`src/rtl/add_pkg.sv`:
```
// Shared definitions for the 16-bit address sequencer and its 8-bit carry-chain adder.
package add_pkg;

    // Op-select codes index the adder's LUT INIT; renumbering them means regenerating that INIT.
    localparam logic [2:0] OP_ADD01  = 3'b000;
    localparam logic [2:0] OP_ADD012 = 3'b001;
    localparam logic [2:0] OP_SUB01  = 3'b010;
    localparam logic [2:0] OP_AND01  = 3'b011;
    localparam logic [2:0] OP_OR01   = 3'b100;
    localparam logic [2:0] OP_XOR01  = 3'b101;

    localparam logic MODE_IDX = 1'b0;
    localparam logic MODE_REL = 1'b1;

    typedef enum logic [1:0] {
        IDLE = 2'd0,
        LO   = 2'd1,
        HI   = 2'd2
    } state_t;

endpackage

```
`src/rtl/add16_seq_if.sv`:
```
// Request, result and shared-adder signals of the address sequencer.
// Handshake: start is taken on a rising edge where start=1 and ready=1; done pulses for one
// cycle with result/page_cross valid, and those stay put until the next accepted start.
interface add16_seq_if;
    logic        start;
    logic        mode;
    logic [15:0] base;
    logic [7:0]  offs;
    logic        ready;
    logic        done;
    logic [15:0] result;
    logic        page_cross;
    logic        alu_req;
    logic        alu_gnt;
    logic [7:0]  add_i0;
    logic [7:0]  add_i1;
    logic [7:0]  add_i2;
    logic [2:0]  add_op;
    logic        add_ci;
    logic [7:0]  add_o;
    logic        add_co;

    modport master (
        output start, mode, base, offs, alu_req, add_o, add_co,
        input  ready, done, result, page_cross, alu_gnt,
        input  add_i0, add_i1, add_i2, add_op, add_ci
    );

    modport slave (
        input  start, mode, base, offs, alu_req, add_o, add_co,
        output ready, done, result, page_cross, alu_gnt,
        output add_i0, add_i1, add_i2, add_op, add_ci
    );
endinterface

```
`src/rtl/add16_seq.sv`:
```
// Two-pass base+offset address sequencer sharing one 8-bit adder with the microcoded ALU.
// The ALU always wins the adder; the sequencer simply holds its state while alu_req is high.
module add16_seq
    import add_pkg::*;
(
    input  logic       clk,
    input  logic       rst_n,
    add16_seq_if.slave bus,
    output state_t     o_state
);

    state_t      r_state;
    state_t      w_state_nxt;
    logic [15:0] r_base;
    logic [7:0]  r_offs;
    logic        r_mode;
    logic [7:0]  r_lo;
    logic        r_c;
    logic [15:0] r_result;
    logic        r_page_cross;
    logic        r_done;
    logic        w_sext;
    logic        w_adj;

    // A negative displacement adds 0xFF to the high byte, so its low-byte carry cancels the borrow.
    assign w_sext = (r_mode == MODE_REL) && r_offs[7];
    assign w_adj  = bus.add_co ^ w_sext;

    assign bus.ready      = (r_state == IDLE);
    assign bus.done       = r_done;
    assign bus.result     = r_result;
    assign bus.page_cross = r_page_cross;
    assign bus.alu_gnt    = bus.alu_req;
    assign o_state        = r_state;

    always_comb begin
        w_state_nxt = r_state;
        bus.add_i0  = '0;
        bus.add_i1  = '0;
        bus.add_i2  = '0;
        bus.add_op  = '0;
        bus.add_ci  = 1'b0;
        case (r_state)
            IDLE: begin
                if (bus.start) w_state_nxt = LO;
            end
            LO: begin
                bus.add_i0 = r_base[7:0];
                bus.add_i1 = r_offs;
                bus.add_op = OP_ADD01;
                if (!bus.alu_req) w_state_nxt = w_adj ? HI : IDLE;
            end
            HI: begin
                bus.add_i0 = r_base[15:8];
                bus.add_i1 = w_sext ? 8'hFF : 8'h00;
                bus.add_op = OP_ADD01;
                bus.add_ci = r_c;
                if (!bus.alu_req) w_state_nxt = IDLE;
            end
            default: w_state_nxt = IDLE;
        endcase
    end

    always_ff @(posedge clk) begin
        if (!rst_n) begin
            r_state      <= IDLE;
            r_base       <= '0;
            r_offs       <= '0;
            r_mode       <= MODE_IDX;
            r_lo         <= '0;
            r_c          <= 1'b0;
            r_result     <= '0;
            r_page_cross <= 1'b0;
            r_done       <= 1'b0;
        end else begin
            r_state <= w_state_nxt;
            r_done  <= 1'b0;
            case (r_state)
                IDLE: begin
                    if (bus.start) begin
                        r_base <= bus.base;
                        r_offs <= bus.offs;
                        r_mode <= bus.mode;
                    end
                end
                LO: begin
                    if (!bus.alu_req) begin
                        r_lo <= bus.add_o;
                        r_c  <= bus.add_co;
                        if (!w_adj) begin
                            r_result     <= {r_base[15:8], bus.add_o};
                            r_page_cross <= 1'b0;
                            r_done       <= 1'b1;
                        end
                    end
                end
                HI: begin
                    // High-byte carry out is dropped: addresses wrap modulo 2^16.
                    if (!bus.alu_req) begin
                        r_result     <= {bus.add_o, r_lo};
                        r_page_cross <= 1'b1;
                        r_done       <= 1'b1;
                    end
                end
                default: ;
            endcase
        end
    end

endmodule

```
`src/flat_wrapper.sv`:
```
// flat-port wrapper written by rule: the top's interface ports become plain ports
module add16_seq_flat import add_pkg::*;
  (clk, rst_n, o_state, bus_start, bus_mode, bus_base, bus_offs, bus_alu_req, bus_add_o, bus_add_co, bus_ready, bus_done, bus_result, bus_page_cross, bus_alu_gnt, bus_add_i0, bus_add_i1, bus_add_i2, bus_add_op, bus_add_ci);
  add16_seq_if bus_i ();
  input  logic clk;
  input  logic rst_n;
  output state_t o_state;
  input wire logic [$bits(bus_i.start)-1:0] bus_start;
  input wire logic [$bits(bus_i.mode)-1:0] bus_mode;
  input wire logic [$bits(bus_i.base)-1:0] bus_base;
  input wire logic [$bits(bus_i.offs)-1:0] bus_offs;
  input wire logic [$bits(bus_i.alu_req)-1:0] bus_alu_req;
  input wire logic [$bits(bus_i.add_o)-1:0] bus_add_o;
  input wire logic [$bits(bus_i.add_co)-1:0] bus_add_co;
  output wire logic [$bits(bus_i.ready)-1:0] bus_ready;
  output wire logic [$bits(bus_i.done)-1:0] bus_done;
  output wire logic [$bits(bus_i.result)-1:0] bus_result;
  output wire logic [$bits(bus_i.page_cross)-1:0] bus_page_cross;
  output wire logic [$bits(bus_i.alu_gnt)-1:0] bus_alu_gnt;
  output wire logic [$bits(bus_i.add_i0)-1:0] bus_add_i0;
  output wire logic [$bits(bus_i.add_i1)-1:0] bus_add_i1;
  output wire logic [$bits(bus_i.add_i2)-1:0] bus_add_i2;
  output wire logic [$bits(bus_i.add_op)-1:0] bus_add_op;
  output wire logic [$bits(bus_i.add_ci)-1:0] bus_add_ci;
  assign bus_i.start = bus_start;
  assign bus_i.mode = bus_mode;
  assign bus_i.base = bus_base;
  assign bus_i.offs = bus_offs;
  assign bus_i.alu_req = bus_alu_req;
  assign bus_i.add_o = bus_add_o;
  assign bus_i.add_co = bus_add_co;
  assign bus_ready = bus_i.ready;
  assign bus_done = bus_i.done;
  assign bus_result = bus_i.result;
  assign bus_page_cross = bus_i.page_cross;
  assign bus_alu_gnt = bus_i.alu_gnt;
  assign bus_add_i0 = bus_i.add_i0;
  assign bus_add_i1 = bus_i.add_i1;
  assign bus_add_i2 = bus_i.add_i2;
  assign bus_add_op = bus_i.add_op;
  assign bus_add_ci = bus_i.add_ci;
  add16_seq u_core (.clk(clk), .rst_n(rst_n), .bus(bus_i), .o_state(o_state));
endmodule
```
`config.mk`:
```
export PLATFORM = ihp-sg13g2
export DESIGN_NAME = add16_seq_flat
export DESIGN_NICKNAME = d
export VERILOG_FILES = /design/src/rtl/add_pkg.sv /design/src/rtl/add16_seq_if.sv /design/src/rtl/add16_seq.sv /design/src/flat_wrapper.sv
export SDC_FILE = /design/constraint.sdc
export NUM_CORES = 1
export LEC_CHECK = 0
export BUFFER_PORTS_ARGS = -buffer_cell sg13g2_buf_2
export CORE_UTILIZATION = 35
export CTS_CLUSTER_DIAMETER = 50
export DETAILED_ROUTE_END_ITERATION = 16
export SLEW_MARGIN = 15
export SYNTH_ARGS = -nofsm -noshare
export SYNTH_HDL_FRONTEND = slang
export SYNTH_SLANG_ARGS = --single-unit
```
`constraint.sdc`:
```
create_clock -name clk -period 2.7 [get_ports clk]
set_clock_uncertainty 0.1 [all_clocks]
set_input_delay 0 -clock clk [delete_from_list [all_inputs] [get_ports clk]]
set_output_delay 0 -clock clk [all_outputs]
set_load 0.01 [all_outputs]
```
==> results.ini, run 1 <==
[sta]
timing.final.ws_setup_ns = 0.885
rsz0062_at_grt = no
fin_crit_ns = 1.82
period_share = 0.672
drv_fanout = 0
worst_pin_slew_ns = 0.187
tns_ns = 0
slew_viol_final = 0
finalSetupViolations = 0
relSlewSlack = 0.925
hold_viol = 0
fmax_mhz = 551

[final_layout]
nets = 530
antenna_cells = 0
fin_area_um2 = 6750
areaGrowthSynthToFinish_pct = 40.3
layout_common_cells = 76 x buf_2, 54 x dfrbpq_1, 54 x tiehi
mostFrequentLayoutCell = buf_2
drive_gt1_frac = 0.183

[yosys]
ys.warnings.count = 1
yosysTopAreaCell = dfrbpq_1
syn_inst = 303
ys_seq_area_frac = 0.550
ys_ff_latch = 54
ys_top_cells_by_area = dfrbpq_1 55%, a21oi_1 6.8%, nand2_1 5.4%, a221oi_1 4.8%, nand3_1 4.7%
synthFlopType = dfrbpq_1
syn_area_um2 = 4810
synth_top_area_share = 0.550
syn_area_per_cell_um2 = 15.9
synth_cell_types = 26

[power_and_ir_drop]
internal-power_mw = 1.34
p_per_area_nw_per_um2 = 240
seqPwrFrac = 0.706
ir_worst_vdd_mv = 3.93
swShare = 0.170
leakagePower_nw = 437
power.switching_mw = 0.275
p_comb_frac = 0.113
clkPwrFrac = 0.181

[worst_hold_path]
hp-class = flop to flop

[cts]
h-tree-depth = 3
cts_root_buf = buf_4
clkTransAtPathRegs_ns = 0.05
cts_tree = done
clockBufferDepth = 2
numClockSinks = 54
cts_inserted_buffers = 9
clock_latency_ns = 0.24

[placed_design]
pre_cts_slack_ns = 1.26
gp_congestion = 0.505
placed_area_um2 = 5890
dp_hpwl_um = 8440
portBuffers = 76

[critical_path]
crit_path_top_delay_cell = dlygate4sd3_1
required_ns = 2.72
cp-end-kind = flop
worst_setup_path_start_kind = flop
critPathArrivalTime_ns = 1.84
crit_type = flop to flop
critPathMaxFanout = 8
cp_cell_sequence = nor2b_2 > nor2b_2 > buf_1 > buf_1 > buf_1 > nand2b_1 > a21oi_1 > dlygate4sd3_1
crit_family = buffers and inverters
critical_path.max_stage_delay_ns = 0.38
crit_top_cell = buf_1
path_buf_inv = 4

[floorplanning]
rows = 30
start_util = 0.364
die_area_um2 = 23200
core_area_um2 = 13200
chipWidth_um = 152
taps = 0
fp.dieH_um = 152
ios = 88

[routing]
wl_metal3_um = 4210
dr.pass1.iters = 4
drtIter0Drc = 136
metal4_wirelength_um = 295
drt-total-wl_um = 10800
ant_nets = 0
wl_per_cell_um = 21.9
via_count = 2515
drc_errors = 0
viasPerCell = 5.11
wl_metal2_um = 6290

[run]
maxCapViolations = 0

[global_route]
grt_pass1_vias = 2607
grt_max_degree = 9
antenna_found_initial = 0
grt_usage = 0.0639
grt_pass1_wl_um = 17000
overflow = 0

[status]
outcome = finished, final reports clean

cells in the mapped netlist, types with 7 or more instances:
library cell,instances
a21o_1,7
a21oi_1,36
a221oi_1,16
a22oi_1,9
buf_1,28
dfrbpq_1,54
inv_1,41
nand2_1,36
nand2b_1,10
nand3_1,25
o21ai_1,17
cell type report:
class | count | area [µm²]
fillers | 792 | 6470
flip-flops and latches | 54 | 2650
multi-input cells | 173 | 1660
repair buffers | 148 | 1610
tie cells | 65 | 472
inverters | 41 | 223
clock buffers | 9 | 131
clock inverters | 2 | 10.9
tightest hold or removal path, cell delays in order (launching register included):
cell and delay [ns]:
dfrbpq_1 0.18, nand2_1 0.03, a21oi_1 0.05
layer usage:
metal,vias to the layer above,GRT usage,share of wire
Metal5,-,0,0
Metal2,1091,0.177,0.58
Metal4,0,0.00216,0.027
Metal3,58,0.0882,0.39
Metal1,1366,-,-
stage by stage:
| step | total power, mW | cells | hold WS [ns] | utilization |
|---|---|---|---|---|
| 6_report | 1.62 | 492 | 0.204 | 0.511 |
| 3_3_place_gp | 1.30 | 437 | 0.0763 | 0.446 |
| 4_1_cts | 1.63 | 492 | 0.196 | 0.511 |
| 3_5_place_dp | 1.30 | 437 | 0.0799 | 0.446 |
| 2_1_floorplan | 1.24 | 366 | -0.0331 | - |
| 5_1_grt | 1.68 | 492 | 0.193 | 0.511 |
path summary, 6_finish.rpt:
kind                startpoint               end  slack [ns]  cells after the start
min           u_core.r_offs[2]  u_core.r_offs[2]        0.20                      2
min reg2reg   u_core.r_offs[2]  u_core.r_offs[2]        0.20                      2
max reg2reg  u_core.o_state[0]    u_core.r_lo[1]        0.88                      8
max          u_core.o_state[0]    u_core.r_lo[1]        0.88                      8
registers in the layout, indices dropped and copies added (netlist names):
name and cells:
u_core.bus.result 16, u_core.r_mode 1, u_core.r_c 1, u_core.r_offs 8
u_core.bus.done 1, u_core.bus.page_cross 1, u_core.o_state 2, u_core.r_lo 8
u_core.r_base 16
cells by family after synthesis:
| family | after synthesis | share of synthesized area |
|---|---|---|
| AO/OA/AOI/OAI | 86 | 0.190 |
| AND/OR/NAND/NOR | 85 | 0.149 |
| buffers and inverters | 74 | 0.102 |
| flip-flops | 54 | 0.550 |
| XOR/XNOR | 2 | 0.00603 |
| other | 2 | 0.00302 |
power by group through the flow:
stage,combinational [mW],sequential [mW],clock (mW)
detailed placement,0.142,1.16,0
finish,0.182,1.14,0.294
floorplan,0.0833,1.16,0
global placement,0.140,1.16,0
CTS,0.181,1.14,0.307
global route,0.203,1.15,0.333
timing repair:
| action | CTS | global route |
|---|---|---|
| gates resized for setup | 0 | 0 |
| setup buffers | 0 | 0 |
| hold endpoints to repair | 53 | 0 |
| setup endpoints to repair | 0 | 0 |
| hold buffers | 44 | 0 |
Note: power is estimated with default switching activity, not from simulation.
==> run 2: changes to the inputs <==
clock period = 1.6 ns   (was 2.7 ns; I/O delays follow)
==> results.ini, run 2 (synthesis gave the netlist of run 1 again) <==
[status]
outcome = finished, final reports clean

[sta]
worst_pin_slew_ns = 0.188  ; +0.000822 ns
drv_fanout = 0  ; unchanged
period_share = 0.949  ; +0.277
slew_viol_final = 0  ; unchanged
rsz0062_at_grt = no
fmax_mhz = 658  ; +20%
hold_viol = 0  ; unchanged
finalSetupViolations = 0  ; unchanged
relSlewSlack = 0.925  ; about the same
tns_ns = 0  ; unchanged
worst_hold_slack_ns = 0.202  ; -0.00247 ns
fin_crit_ns = 1.52  ; -0.296 ns
timing.final.ws_setup_ns = 0.0813  ; -0.804 ns

[cts]
cts_inserted_buffers = 9  ; unchanged
clkTransAtPathRegs_ns = 0.05  ; about the same
ctsResizeCount = 0  ; unchanged
clockBufferDepth = 2  ; unchanged
numClockSinks = 54  ; unchanged
clock_latency_ns = 0.24  ; about the same
h-tree-depth = 3  ; unchanged
cts_tree = done
cts_root_buf = buf_4

[final_layout]
areaGrowthSynthToFinish_pct = 41.6
drive_gt1_frac = 0.182  ; -0.000562
mostFrequentLayoutCell = buf_2
nets = 537  ; +1.3%
layout_common_cells = 77 x buf_2, 54 x dfrbpq_1, 54 x tiehi
antenna_cells = 0  ; unchanged
utilization = 0.515  ; +0.00466
fin_area_um2 = 6810  ; +0.91%

[routing]
drtIter0Drc = 143  ; +5.1%
viasPerCell = 4.97  ; -2.7%
via_count = 2482  ; -1.3%
wl_per_cell_um = 22.0  ; about the same
drt-total-wl_um = 11000  ; +1.5%
drc_errors = 0  ; unchanged
dr.pass1.iters = 4  ; unchanged
ant_nets = 0  ; unchanged

[floorplanning]
ios = 88  ; unchanged
core_area_um2 = 13200  ; unchanged
start_util = 0.364  ; unchanged
chipWidth_um = 152  ; unchanged
taps = 0  ; unchanged
die_area_um2 = 23200  ; unchanged
fp.dieH_um = 152  ; unchanged
rows = 30  ; unchanged

[placed_design]
portBuffers = 76  ; unchanged
gp_congestion = 0.509  ; +0.79%
placed_area_um2 = 5910  ; +0.28%
dp_hpwl_um = 8430  ; about the same
pre_cts_slack_ns = 0.233  ; -1.03 ns

[critical_path]
critical_path.max_stage_delay_ns = 0.39  ; about the same
critPathMaxFanout = 6  ; -2
crit_type = flop to flop
cp_cell_sequence = nor2_2 > nand3_1 > dlygate4sd3_1 > a21oi_1 > dlygate4sd3_1
cp-end-kind = flop
crit_top_cell = dlygate4sd3_1
worst_setup_path_start_kind = flop
crit_path_top_delay_cell = dlygate4sd3_1
reg2reg_from = u_core.o_state[0]
critPathLaunch = u_core.o_state[0]
required_ns = 1.62  ; -1.10 ns
critPathArrivalTime_ns = 1.54  ; -0.30 ns

[global_route]
antenna_found_initial = 0  ; unchanged
grt_pass1_wl_um = 17300  ; +2.0%
grt_usage = 0.0662  ; +0.00238
grt_pass1_vias = 2710  ; +4.0%
grt_max_degree = 9  ; unchanged
overflow = 0  ; unchanged

[worst_hold_path]
hp-class = flop to flop
hold_start = u_core.bus.result[6]

[power_and_ir_drop]
ir_worst_vdd_mv = 4.25  ; +8.2%
p_per_area_nw_per_um2 = 402  ; +68%
leakagePower_nw = 435  ; -0.47%

[run]
maxCapViolations = 0  ; unchanged

==> run 2: cell count changes in the layout (fill, tap and decap cells not counted) <==
cell | before | now
buf_2 | 76 | 77
dlygate4sd3_1 | 44 | 45
buf_1 | 28 | 33
==> run 2: per-layer routing <==
layer | wire length [µm] | GRT usage
Metal5 | 0 | 0
Metal4 | 195 | 0
Metal3 | 4190 | 0.0931
Metal2 | 6570 | 0.183
==> run 2: stage by stage <==
stage	cells	power (mW)
2_1_floorplan	366	2.09
3_3_place_gp	439	2.19
3_5_place_dp	439	2.20
4_1_cts	495	2.76
5_1_grt	499	2.85
6_report	499	2.74
==> run 2: path summary, 6_finish.rpt <==
path,slack (ns),cells past startpoint,to
worst max-delay path,0.08,5,u_core.r_offs[7]
worst min-delay path,0.20,2,u_core.bus.result[6]
worst max register to register,0.08,5,u_core.r_offs[7]
worst min register to register,0.20,2,u_core.bus.result[6]
==> run 2: layout make-up <==
cell class                      instances  area [µm²]
Clock buffer                            9         131
Clock inverter                          2        10.9
Fill cell                             790        6410
Inverter                               41         223
Multi-Input combinational cell        173        1660
Sequential cell                        54        2650
Tie cell                               65         472
Timing Repair Buffer                  155        1670
==> run 2: worst max-delay path, delay by kind of cell (launching register included) <==
kind | cells | cell delay (ns)
AOI/OAI and AO/OA | 1 | 0.06
buffers and inverters | 2 | 0.77
DFF | 1 | 0.24
and+or+nand+nor | 2 | 0.25
==> run 2: power by group <==
| group | internal [mW] | switching [mW] |
|---|---|---|
| logic | 0.159 | 0.157 |
| registers | 1.91 | 0.0261 |
| clock network | 0.211 | 0.280 |
| total | 2.28 | 0.463 |
==> run 2: repair_timing <==
action / CTS / global route
setup buffers: 0 / 4
endpoints found under the hold margin: 53 / 0
endpoints found under the setup margin: 0 / 1
hold buffers: 45 / 0
==> run 3: changes to the inputs <==
--- a/config.mk
+++ b/config.mk
@@ -7,7 +7,11 @@
 export LEC_CHECK = 0
 export BUFFER_PORTS_ARGS = -buffer_cell sg13g2_buf_2
+export CELL_PAD_IN_SITES_DETAIL_PLACEMENT = 0
+export CELL_PAD_IN_SITES_GLOBAL_PLACEMENT = 1
 export CORE_UTILIZATION = 35
 export CTS_CLUSTER_DIAMETER = 50
 export DETAILED_ROUTE_END_ITERATION = 16
+export GPL_TIMING_DRIVEN = 1
+export PLACE_DENSITY_LB_ADDON = 0.1
 export SLEW_MARGIN = 15
 export SYNTH_ARGS = -nofsm -noshare
==> constraint.sdc (replaced) <==
create_clock -name clk -period 1.6 [get_ports clk]
set_clock_uncertainty 0.1 [all_clocks]
set_input_delay 0.16 -clock clk [delete_from_list [all_inputs] [get_ports clk]]
set_output_delay 0.16 -clock clk [all_outputs]
set_load 0.01 [all_outputs]
==> results.ini, run 3 (synthesis gave the netlist of run 1 again) <==
[critical_path]
crit_type = flop to output port
crit_family = buffers and inverters
critPathMaxFanout = 8  ; +2
crit_path_top_delay_cell = dfrbpq_1
worst_setup_path_start_kind = flop
required_ns = 1.34  ; -0.28 ns
path_buf_inv = 3  ; +1
cp-end-kind = output port
critPathArrivalTime_ns = 1.21  ; -0.33 ns
critical_path.max_stage_delay_ns = 0.24  ; -0.15 ns
cp_cell_sequence = nor2b_2 > buf_1 > a22oi_1 > inv_1 > buf_2

[floorplanning]
chipWidth_um = 152  ; unchanged
fp.dieH_um = 152  ; unchanged
core_area_um2 = 13200  ; unchanged
rows = 30  ; unchanged
die_area_um2 = 23200  ; unchanged
ios = 88  ; unchanged
start_util = 0.364  ; unchanged
taps = 0  ; unchanged

[placed_design]
portBuffers = 76  ; unchanged
dp_hpwl_um = 8500  ; +0.73%
placed_area_um2 = 5900  ; -0.15%
gp_congestion = 0.512  ; +0.57%

[routing]
metal4_wirelength_um = 84  ; -57%
wl_per_cell_um = 22.7  ; +3.2%
drtIter0Drc = 128  ; -10%
viasPerCell = 5.01  ; +0.74%
drt-total-wl_um = 10700  ; -2.6%
wl_metal3_um = 4710  ; +13%
drc_errors = 0  ; unchanged
wl_metal2_um = 5870  ; -11%
ant_nets = 0  ; unchanged
dr.pass1.iters = 4  ; unchanged
via_count = 2360  ; -4.9%

[cts]
cts_tree = done
h-tree-depth = 3  ; unchanged
clockBufferDepth = 2  ; unchanged
cts_root_buf = buf_4
clock_latency_ns = 0.24  ; about the same
cts_inserted_buffers = 9  ; unchanged
clkTransAtPathRegs_ns = 0.05  ; about the same
numClockSinks = 54  ; unchanged

[sta]
finalSetupViolations = 0  ; unchanged
fin_crit_ns = 1.47  ; -0.0527 ns
fmax_mhz = 682  ; +3.6%
tns_ns = 0  ; unchanged
worst_hold_slack_ns = 0.00557  ; -0.196 ns
slew_viol_final = 0  ; unchanged
period_share = 0.916  ; -0.0329
worst_pin_slew_ns = 0.228  ; +0.0398 ns
drv_fanout = 0  ; unchanged
rsz0062_at_grt = no
relSlewSlack = 0.909  ; -0.0159
hold_viol = 0  ; unchanged

[global_route]
overflow = 0  ; unchanged
grt_pass1_vias = 2554  ; -5.8%
grt_max_degree = 9  ; unchanged
grt_usage = 0.0641  ; -0.00217
grt_pass1_wl_um = 16800  ; -2.9%
antenna_found_initial = 0  ; unchanged

[final_layout]
nets = 509  ; -5.2%
nFillCells = 837  ; +5.9%
drive_gt1_frac = 0.200  ; +0.0172
areaGrowthSynthToFinish_pct = 33.4
multi_input_area_um2 = 1660  ; unchanged
antenna_cells = 0  ; unchanged
fin_area_um2 = 6420  ; -5.8%
mostFrequentLayoutCell = buf_2
seqCellArea_um2 = 2650  ; unchanged
layout_common_cells = 80 x buf_2, 54 x dfrbpq_1, 54 x tiehi

[power_and_ir_drop]
leakagePower_nw = 445  ; +2.3%
p_per_area_nw_per_um2 = 424  ; +5.4%
finalPower_mw = 2.72  ; -0.76%
ir_worst_vdd_mv = 5.64  ; +33%

[status]
outcome = finished, final reports clean

[worst_hold_path]
hp-class = input pin to flop

[run]
maxCapViolations = 0  ; unchanged

[run 3: cell count changes in the layout (fill, tap and decap cells not counted), sizes merged]
| cell | change |
|---|---|
| dlygate4sd3 | -22 |
| buf | -6 |
[run 3: layout make-up]
type / instances / area share
clock buffers: 9 / 0.0204
clock inverters: 2 / 0.00170
inverters: 41 / 0.0348
multi-input cells: 173 / 0.259
flip-flops and latches: 54 / 0.412
tie cells: 65 / 0.0735
repair buffers: 127 / 0.199
[run 3: worst reg2reg max path: cells and delay by family (launching register included)]
kind | cells | stage delay [ns]
and+or+nand+nor | 2 | 0.40
AOI/OAI and AO/OA | 2 | 0.33
DFF | 1 | 0.25
buffers and inverters | 1 | 0.18
[run 3: path summary, 6_finish.rpt]
| path | from | end | slack (ns) | depth (start not counted) |
|---|---|---|---|---|
| max | u_core.o_state[1] | bus_add_i0[0] | 0.13 | 5 |
| max reg2reg | u_core.o_state[0] | u_core.bus.result[3] | 0.20 | 5 |
| min | bus_base[14] | u_core.r_base[14] | 0.006 | 3 |
| min reg2reg | u_core.bus.result[1] | u_core.bus.result[1] | 0.20 | 2 |
[run 3: timing repair]
| action | CTS | global route |
|---|---|---|
| setup buffers | 0 | 0 |
| setup endpoints to repair | 0 | 0 |
| hold endpoints to repair | 20 | 4 |
| resized for setup | 0 | 0 |
| hold buffers | 20 | 3 |
[run 3: power breakdown]
group          total [mW]  switching [mW]  internal (mW)
clock network       0.511           0.299          0.212
registers            1.93          0.0248           1.90
logic               0.279           0.152          0.127
[run 3: per-layer routing]
layer   vias to the layer above  part of all wire  track usage
Metal5                        -           0.00066            0
Metal4                        2            0.0079            0
Metal3                       24              0.44        0.101
Metal2                     1019              0.55        0.162
Metal1                     1315                 -            -
[run 3: stage by stage]
stage / worst slack (ns) / std cells / utilization
after floorplan: 0.429 / 366 / -
after global placement: 0.290 / 437 / 0.446
after detailed placement: 0.220 / 437 / 0.446
after CTS: 0.122 / 468 / 0.481
after global routing: 0.00912 / 471 / 0.485
final: 0.134 / 471 / 0.485
